File: config.mk
export PLATFORM = asap7
export DESIGN_NAME = seq_cube_root
export DESIGN_NICKNAME = d
export VERILOG_FILES = /design/src/rtl/poly_pkg.sv /design/src/rtl/seq_cube_root.sv
export SDC_FILE = /design/constraint.sdc
export NUM_CORES = 1
export LEC_CHECK = 0
export ABC_CLOCK_PERIOD_IN_PS = 420
export BUFFER_PORTS_ARGS = -buffer_cell BUFx2_ASAP7_75t_R
export CAP_MARGIN = 20
export CORE_MARGIN = 3
export CORE_UTILIZATION = 55
export CORNER = TC
export DETAILED_ROUTE_END_ITERATION = 16
export GPL_TIMING_DRIVEN = 0
export PLACE_DENSITY = 0.76
export SLEW_MARGIN = 20
export SYNTH_ARGS = -nofsm -noshare
export SYNTH_HDL_FRONTEND = slang
export SYNTH_SLANG_ARGS = --single-unit
File: constraint.sdc
# times in ps, capacitances in fF
create_clock -name clk -period 420 [get_ports clk]
set_clock_uncertainty 10 [all_clocks]
set_input_delay 84 -clock clk [delete_from_list [all_inputs] [get_ports clk]]
set_output_delay 84 -clock clk [all_outputs]
set_load 1 [all_outputs]
File: src/rtl/poly_pkg.sv
// Shared types and helpers for the polynomial pipeline blocks.
package poly_pkg;

    typedef enum logic [1:0] {
        IDLE,
        SQ,
        CU,
        CMP
    } cube_root_state_t;

    function automatic int cube_root_w(input int w);
        return (w + 2) / 3;
    endfunction

endpackage

File: src/rtl/seq_cube_root.sv
// Bit-serial integer cube root: one root bit per SQ/CU/CMP round, MSB first,
// on a single shared multiplier. Yields floor(cbrt(y)) and y - root^3.
module seq_cube_root
    import poly_pkg::*;
#(
    parameter  int unsigned W = 6,
    localparam int unsigned R = $unsigned(cube_root_w(int'(W)))
) (
    input  logic         clk,
    input  logic         rst,
    input  logic         start,
    input  logic [W-1:0] y_in,
    output logic [R-1:0] root_out,
    output logic [W-1:0] rem_out,
    output logic         finish
);

    localparam int unsigned IW = (R > 1) ? $clog2(R) : 1;
    localparam int unsigned PW = 3 * R;

    cube_root_state_t r_state;
    cube_root_state_t w_state_nxt;

    logic [IW-1:0] r_idx;
    logic [W-1:0]  r_y;
    logic [R-1:0]  r_root;
    logic [PW-1:0] r_cube_acc;
    logic [PW-1:0] r_prod;
    logic [R-1:0]  r_root_out;
    logic [W-1:0]  r_rem_out;
    logic          r_finish;

    logic [R-1:0]  w_cand;
    logic [PW-1:0] w_mul_b;
    logic [PW-1:0] w_mul;
    logic          w_fits;
    logic [R-1:0]  w_root_nxt;
    logic [PW-1:0] w_acc_nxt;

    // Shared multiplier: squares the candidate in SQ, cubes it in CU.
    // (2^R-1)^3 fits in 3R bits, so the truncation never loses data.
    assign w_cand     = r_root | (R'(1) << r_idx);
    assign w_mul_b    = (r_state == SQ) ? PW'(w_cand) : r_prod;
    assign w_mul      = PW'(w_cand) * w_mul_b;
    assign w_fits     = (r_prod <= PW'(r_y));
    assign w_root_nxt = w_fits ? w_cand : r_root;
    assign w_acc_nxt  = w_fits ? r_prod : r_cube_acc;

    always_ff @(posedge clk) begin
        if (rst) begin
            r_state <= IDLE;
        end else begin
            r_state <= w_state_nxt;
        end
    end

    always_comb begin
        w_state_nxt = r_state;
        case (r_state)
            IDLE:    if (start) w_state_nxt = SQ;
            SQ:      w_state_nxt = CU;
            CU:      w_state_nxt = CMP;
            CMP:     w_state_nxt = (r_idx == '0) ? IDLE : SQ;
            default: w_state_nxt = IDLE;
        endcase
    end

    always_ff @(posedge clk) begin
        if (rst) begin
            r_idx      <= '0;
            r_y        <= '0;
            r_root     <= '0;
            r_cube_acc <= '0;
            r_prod     <= '0;
            r_root_out <= '0;
            r_rem_out  <= '0;
            r_finish   <= 1'b1;
        end else begin
            r_finish <= (w_state_nxt == IDLE);
            case (r_state)
                IDLE: begin
                    if (start) begin
                        r_y        <= y_in;
                        r_root     <= '0;
                        r_cube_acc <= '0;
                        r_idx      <= IW'(R - 1);
                    end
                end
                SQ, CU: r_prod <= w_mul;
                CMP: begin
                    r_root     <= w_root_nxt;
                    r_cube_acc <= w_acc_nxt;
                    // Publish results only when the last bit is resolved.
                    if (r_idx == '0) begin
                        r_root_out <= w_root_nxt;
                        r_rem_out  <= r_y - W'(w_acc_nxt);
                    end else begin
                        r_idx <= r_idx - IW'(1);
                    end
                end
                default: ;
            endcase
        end
    end

    assign root_out = r_root_out;
    assign rem_out  = r_rem_out;
    assign finish   = r_finish;

`ifndef SYNTHESIS
    a_finish_idle: assert property (@(posedge clk) disable iff (rst)
        r_finish == (r_state == IDLE));
    a_acc_le_y: assert property (@(posedge clk) disable iff (rst)
        r_cube_acc <= PW'(r_y));
`endif

endmodule

==> results.sh, run 1 <==
export IMPL_path_delay_family="compound AO/OA/AOI/OAI gates"
export IMPL_layout_drive_gt1_share=0.4512
export IMPL_final_max_slew_violation_count=0
export IMPL_critPathBufInv=2
export IMPL_clockRootBuffer="BUFx2_ASAP7_75t_R"
export IMPL_postRouteAntennaNets=0
export IMPL_p_int_mw=0.2471
export IMPL_setup_tns_ps=0
export IMPL_stdcell_count=351
export IMPL_cp_arrival_ps=453
export IMPL_nNetsFinal=308
export IMPL_layout_area_overhead_vs_synth_pct=15.01
export IMPL_dieWidth_um=13.75
export IMPL_shortest_clock_period_the_worst_path_allows_after_layout_ps=409.9
export IMPL_floorplan_die_area_um2=189.1
export IMPL_core_um2=56.29
export IMPL_fin_util=0.6750
export IMPL_number_of_placement_rows=27
export IMPL_clkSlewWorstSetupHoldPaths_ps=37
export IMPL_relative_contribution_of_the_clock_network_to_total_power=0.208
export IMPL_tritoncts="built"
export IMPL_clock_latency_ps=54
export IMPL_timing_critical_path_slowest_stage_cell="DFFHQNx2_ASAP7_75t_R"
export IMPL_cts_buffers_inserted=5
export IMPL_groute_usage_overall=0.04359
export IMPL_synthesis_area_um2=33.04
export IMPL_h_tree_depth_reported_by_cts=2
export IMPL_synthCells=261
export IMPL_power_frac_seq=0.275
export IMPL_drt_pass1_iter_count=3
export IMPL_timing_critical_path_fanout_max=4
export IMPL_vias=2448
export IMPL_peakVddDrop_v=0.002904
export IMPL_yosys_cell_count_top_type="DFFHQNx1_ASAP7_75t_R"
export IMPL_synth_warning_count=1
export IMPL_rsz0062_at_grt="no"
export IMPL_crit_required_ps=463
export IMPL_synth_cell_type_count=43
export IMPL_dieHeight_um=13.75
export IMPL_outcome="finished, final reports clean"
export IMPL_list_of_cells_traversed_by_the_critical_path="BUFx6f, AO222x2, OA21x2, AO32x1, AO31x2, INVx1, FAx1, MAJx3, MAJx2, XNOR2x1, OA211x2"
export IMPL_via_count_of_the_first_global_routing_pass=2307
export IMPL_critPathMaxStageDelay_ps=73
export IMPL_yosysSeqAreaShare=0.2824
export IMPL_port_buffer_count=16
export IMPL_detail_route_iter0_violations=60
export IMPL_place_worst_setup_slack_ps=-18.24
export IMPL_timing_final_hold_violations=0
export IMPL_ios=18
export IMPL_route_detailed_vias_per_inst=6.974
export IMPL_finalSetupViolCount=0
export IMPL_yosys_register_bits=32
export IMPL_postSynthAreaPerCell_um2=0.1266
export IMPL_num_antenna_cells=0
export IMPL_number_of_clock_sinks_seen_by_cts=32
export IMPL_fmaxAchievable_ghz=2.440
export IMPL_worstSetupStartpointType="flop"
export IMPL_net_load_switching_power_mw=0.1433
export IMPL_grt_overflow=0
export IMPL_synth_top_flop_cell="DFFHQNx1_ASAP7_75t_R"
export IMPL_placed_cells_incl_taps=331
export IMPL_end_kind="flop"
export IMPL_synth_net_count=273
export IMPL_grt_max_degree=12
export IMPL_power_frac_comb=0.516
export IMPL_multi_input_area_um2=21.04
export IMPL_fin_total_pwr_mw=0.3904
export IMPL_hp_class="input port to flop"
export IMPL_layout_setup_ws_ps=10.12
export IMPL_place_gp_congestion=0.5660
export IMPL_cts_hold_buffers_added=0
export IMPL_fin_crit_sh=0.9759
export IMPL_ff_latch_area_um2=9.360
export IMPL_global_route_wire_length_before_repair_um=1105
export IMPL_remaining_drc_errors=0
export IMPL_synth_top_cells_by_count="DFFHQNx1_ASAP7_75t_R (32), INVx1_ASAP7_75t_R (26), OR3x1_ASAP7_75t_R (22)"
export IMPL_synth_async_sr_flop_share=0
export IMPL_cellPowerDensity_nw_per_um2=10280
export IMPL_drt_wirelength_per_cell_um=1.926
export IMPL_synthDominantCellAreaShare=0.2824
export IMPL_fill_cells=323
export IMPL_p_leak_nw=35.50
export IMPL_detail_route_wirelength_um=676
export IMPL_detailedPlacementHpwl_um=511.7
export IMPL_synthTopCellsByArea="DFFHQNx1_ASAP7_75t_R (28%), OA211x2_ASAP7_75t_R (6.0%), OR3x1_ASAP7_75t_R (5.8%), AO21x1_ASAP7_75t_R (4.5%), NAND2x1_ASAP7_75t_R (4.2%)"
export IMPL_worst_r2r_setup_slack_ps=10
export IMPL_cts_max_path_buffers=2
export IMPL_power_switching_fraction=0.3671
export IMPL_max_cap_viol_count=0
export IMPL_max_slew_margin_rel=0.7943
export IMPL_floorplan_initialDensity=0.5869
export IMPL_tightest_slew_ps=65.81
export IMPL_path_class="flop to flop"
export IMPL_synthDominantAreaCellType="DFFHQNx1_ASAP7_75t_R"
[cell families after synthesis]
| family | after synthesis | synth area share |
|---|---|---|
| AND/OR/NAND/NOR | 86 | 0.2427 |
| AO/OA/AOI/OAI | 81 | 0.3080 |
| buffers and inverters | 45 | 0.08076 |
| flip-flops | 32 | 0.2824 |
| XOR/XNOR | 12 | 0.05914 |
| adder cells (fa/ha/maj) | 5 | 0.02692 |
[routing by layer]
layer  vias to the layer above  track usage  wire (um)
M7                           -            0          0
M6                           0            0          0
M5                           0     0.008159         11
M4                          10      0.01751         82
M3                         135      0.08143        311
M2                        1321       0.1035        271
M1                         982            -          -
[through the flow]
stage          area, um2  hold slack [ps]
2_1_floorplan      33.04            52.55
3_5_place_dp       35.78            55.93
3_3_place_gp       35.78            54.54
4_1_cts            37.63            42.13
5_1_grt            38.00            41.06
6_report           38.00            41.83
[placed cells by master, fill, tap and decap left out, drive strengths merged, types with 2 or more instances in the layout]
cell / n
AO22: 2
NOR2: 8
OR4: 3
XOR2: 3
XNOR2: 9
MAJ: 2
OR3: 22
NAND3: 2
AO32: 3
OAI21: 3
AO31: 4
AND5: 2
OA211: 17
AND3: 14
AO21: 17
OA31: 3
DFFHQN: 32
BUF: 48
AOI21: 9
AO221: 2
OA21: 13
FA: 3
OR2: 8
INV: 33
AND2: 10
NAND2: 16
[timing repair]
item | 4_1_cts | 5_1_grt
setup endpoints to repair | 1 | 1
pin swaps | 5 | 2
endpoints found under the hold margin | 0 | 0
resized for setup | 1 | 1
setup buffers | 8 | 4
[layout make-up]
cell class / count / area share
multi-input cells: 184 / 0.5537
clock buffers: 7 / 0.02648
inverters: 32 / 0.03914
plain buffers: 13 / 0.03108
clock inverters: 1 / 0.001919
well taps: 54 / 0.04144
flip-flops and latches: 32 / 0.2464
repair buffers: 28 / 0.05986
[final timing paths]
kind	startpoint	end	depth (start not counted)
max	r_prod[5]	rem_out[4]	11
min	rst	r_cube_acc[1]	2
max reg2reg	r_prod[5]	rem_out[4]	11
min reg2reg	r_cube_acc[4]	r_cube_acc[4]	2
[sequential cells by signal, indices dropped and copies added, names as in the netlist]
register and flops:
r_cube_acc 6, r_prod 6, r_y 6, rem_out 6, r_root 2, r_state 2
root_out 2, finish 1, r_idx 1
[worst register-to-register path, delay by kind of cell, from the launching register on]
family	cells	stage delay [ps]
adder cells (fa/ha/maj)	3	96
XOR/XNOR	1	20
AO/OA/AOI/OAI	5	168
flip-flops	1	73
buffers and inverters	2	41
[power by group through the flow]
| stage | clock [mW] | sequential [mW] | combinational [mW] |
|---|---|---|---|
| global route | 0.0842 | 0.108 | 0.210 |
| finish | 0.0813 | 0.108 | 0.202 |
| CTS | 0.0820 | 0.108 | 0.196 |
| detailed placement | 0 | 0.113 | 0.187 |
| floorplan | 0 | 0.112 | 0.169 |
| global placement | 0 | 0.113 | 0.186 |
(Power assumes the default switching activity.)
==> run 2, diff against run 1 <==
--- a/config.mk
+++ b/config.mk
@@ -12,4 +12,5 @@
 export CORE_UTILIZATION = 55
 export CORNER = TC
+export CTS_BUF_LIST = BUFx16f_ASAP7_75t_R
 export DETAILED_ROUTE_END_ITERATION = 16
 export GPL_TIMING_DRIVEN = 0
--- a/constraint.sdc
+++ b/constraint.sdc
@@ -4,3 +4,3 @@
 set_input_delay 84 -clock clk [delete_from_list [all_inputs] [get_ports clk]]
 set_output_delay 84 -clock clk [all_outputs]
-set_load 1 [all_outputs]
+set_load 10 [all_outputs]
==> results.sh, run 2 (synthesis results as in run 1) <==
export IMPL_drt_pass1_iter_count=4
export IMPL_num_antenna_cells=0
export IMPL_stdcell_count=351
export IMPL_h_tree_depth_reported_by_cts=2
export IMPL_tritoncts="built"
export IMPL_final_max_slew_violation_count=0
export IMPL_worstSetupStartpointType="flop"
export IMPL_layout_cells_most_common_list="DFFHQNx1_ASAP7_75t_R (31), INVx1_ASAP7_75t_R (26), BUFx2_ASAP7_75t_R (25)"
export IMPL_shortest_clock_period_the_worst_path_allows_after_layout_ps=410.1
export IMPL_layout_setup_ws_ps=9.924
export IMPL_critPathMaxStageDelay_ps=52
export IMPL_placed_cells_incl_taps=331
export IMPL_timing_critical_path_fanout_max=8
export IMPL_detail_route_wirelength_um=691
export IMPL_groute_usage_overall=0.04422
export IMPL_path_delay_family="compound AO/OA/AOI/OAI gates"
export IMPL_layout_drive_gt1_share=0.4512
export IMPL_grt_max_degree=12
export IMPL_clkSlewWorstSetupHoldPaths_ps=10
export IMPL_global_route_wire_length_before_repair_um=1121
export IMPL_ios=18
export IMPL_cp_arrival_ps=428
export IMPL_cts_buffers_inserted=5
export IMPL_cts_hold_buffers_added=0
export IMPL_number_of_clock_sinks_seen_by_cts=32
export IMPL_cellPowerDensity_nw_per_um2=11840
export IMPL_worst_r2r_setup_slack_ps=10
export IMPL_outcome="finished, final reports clean"
export IMPL_clock_latency_ps=41
export IMPL_nNetsFinal=308
export IMPL_finalSetupViolCount=0
export IMPL_fmaxAchievable_ghz=2.439
export IMPL_fin_util=0.6920
export IMPL_via_count_of_the_first_global_routing_pass=2304
export IMPL_grt_overflow=0
export IMPL_list_of_cells_traversed_by_the_critical_path="BUFx6f, INVx2, OA211x2, OAI21x1, AO32x1, AO31x2, INVx1, FAx1, MAJx3, MAJx2, XNOR2x1, OA211x2"
export IMPL_tightest_slew_ps=66.15
export IMPL_hp_class="flop to flop"
export IMPL_dieHeight_um=13.75
export IMPL_route_detailed_vias_per_inst=7.174
export IMPL_max_cap_viol_count=0
export IMPL_detailedPlacementHpwl_um=511.7
export IMPL_core_um2=56.29
export IMPL_critPathBufInv=3
export IMPL_fill_cells=301
export IMPL_path_class="flop to flop"
export IMPL_fin_crit_sh=0.9764
export IMPL_remaining_drc_errors=0
export IMPL_floorplan_initialDensity=0.5869
export IMPL_place_gp_congestion=0.5660
export IMPL_floorplan_die_area_um2=189.1
export IMPL_crit_required_ps=437
export IMPL_clockRootBuffer="BUFx16f_ASAP7_75t_R"
export IMPL_cts_max_path_buffers=2
export IMPL_drt_wirelength_per_cell_um=1.969
export IMPL_postRouteAntennaNets=0
export IMPL_vias=2518
export IMPL_dieWidth_um=13.75
export IMPL_detail_route_iter0_violations=86
export IMPL_number_of_placement_rows=27
export IMPL_layout_area_overhead_vs_synth_pct=17.92
export IMPL_rsz0062_at_grt="no"
export IMPL_cpMostUsedCell="OA211x2_ASAP7_75t_R"
export IMPL_timing_final_hold_violations=0
export IMPL_peakVddDrop_v=0.003685
export IMPL_place_worst_setup_slack_ps=-18.24
export IMPL_max_slew_margin_rel=0.7933
export IMPL_end_kind="flop"
export IMPL_p_leak_nw=37.00
export IMPL_timing_critical_path_slowest_stage_cell="DFFHQNx1_ASAP7_75t_R"
export IMPL_port_buffer_count=16
export IMPL_mostFrequentLayoutCell="DFFHQNx1_ASAP7_75t_R"
run 2: cell count changes in the layout (fill, tap and decap cells not counted), sizes merged:
| cell | before | now |
|---|---|---|
| BUF | 48 | 47 |
| INV | 33 | 34 |
run 2: area by class of cell:
class	instances	area [um2]	area share
well taps	54	1.575	0.04042
repair buffers	28	2.216	0.05689
flip-flops and latches	32	9.346	0.2399
clock inverters	2	0.1312	0.003368
multi-input cells	184	21.10	0.5415
plain buffers	13	1.181	0.03031
inverters	32	1.487	0.03817
clock buffers	6	1.925	0.04940
run 2: stage by stage:
| stage | total power, mW | TNS, ps | instance area [um2] | hold slack (ps) |
|---|---|---|---|---|
| 2_1_floorplan | 0.2859 | 0 | 33.04 | 52.55 |
| 4_1_cts | 0.4543 | 0 | 38.46 | 56.06 |
| 3_5_place_dp | 0.3054 | -18.24 | 35.78 | 55.93 |
| 5_1_grt | 0.4741 | 0 | 38.96 | 58.67 |
| 3_3_place_gp | 0.3044 | -17.48 | 35.78 | 54.54 |
| 6_report | 0.4614 | 0 | 38.96 | 55.03 |
run 2: repair_timing:
action | CTS | global route
pin swaps | 2 | 3
gates resized for setup | 1 | 1
setup buffers | 7 | 5
endpoints found under the setup margin | 1 | 1
hold endpoints to repair | 0 | 0
run 2: worst reg2reg max path, delay by kind of cell, from the launching register on:
family | cells | stage delay [ps]
xor+xnor | 1 | 21
compound gates | 5 | 165
fa+ha+maj | 3 | 97
buf+inv | 3 | 51
flops | 1 | 52
run 2: power breakdown:
part           switching (mW)  leakage (nW)  internal, mW
combinational           0.109          26.6         0.100
clock                  0.0429          3.20        0.0997
sequential            0.00622          7.16         0.103
run 2: final timing paths:
path | start | endpoint | cells after the start
hold / removal | r_cube_acc[4] | r_cube_acc[4] | 2
hold reg to reg | r_cube_acc[4] | r_cube_acc[4] | 2
setup / recovery | r_prod[0] | rem_out[4] | 12
setup reg to reg | r_prod[0] | rem_out[4] | 12
run 2: routing by layer:
metal	GRT usage	vias to the layer above	wire length, um
M5	0.008787	0	12
M6	0	0	0
M2	0.1072	1384	284
M7	0	-	0
M4	0.01730	12	80
M3	0.08065	140	313
M1	-	982	-
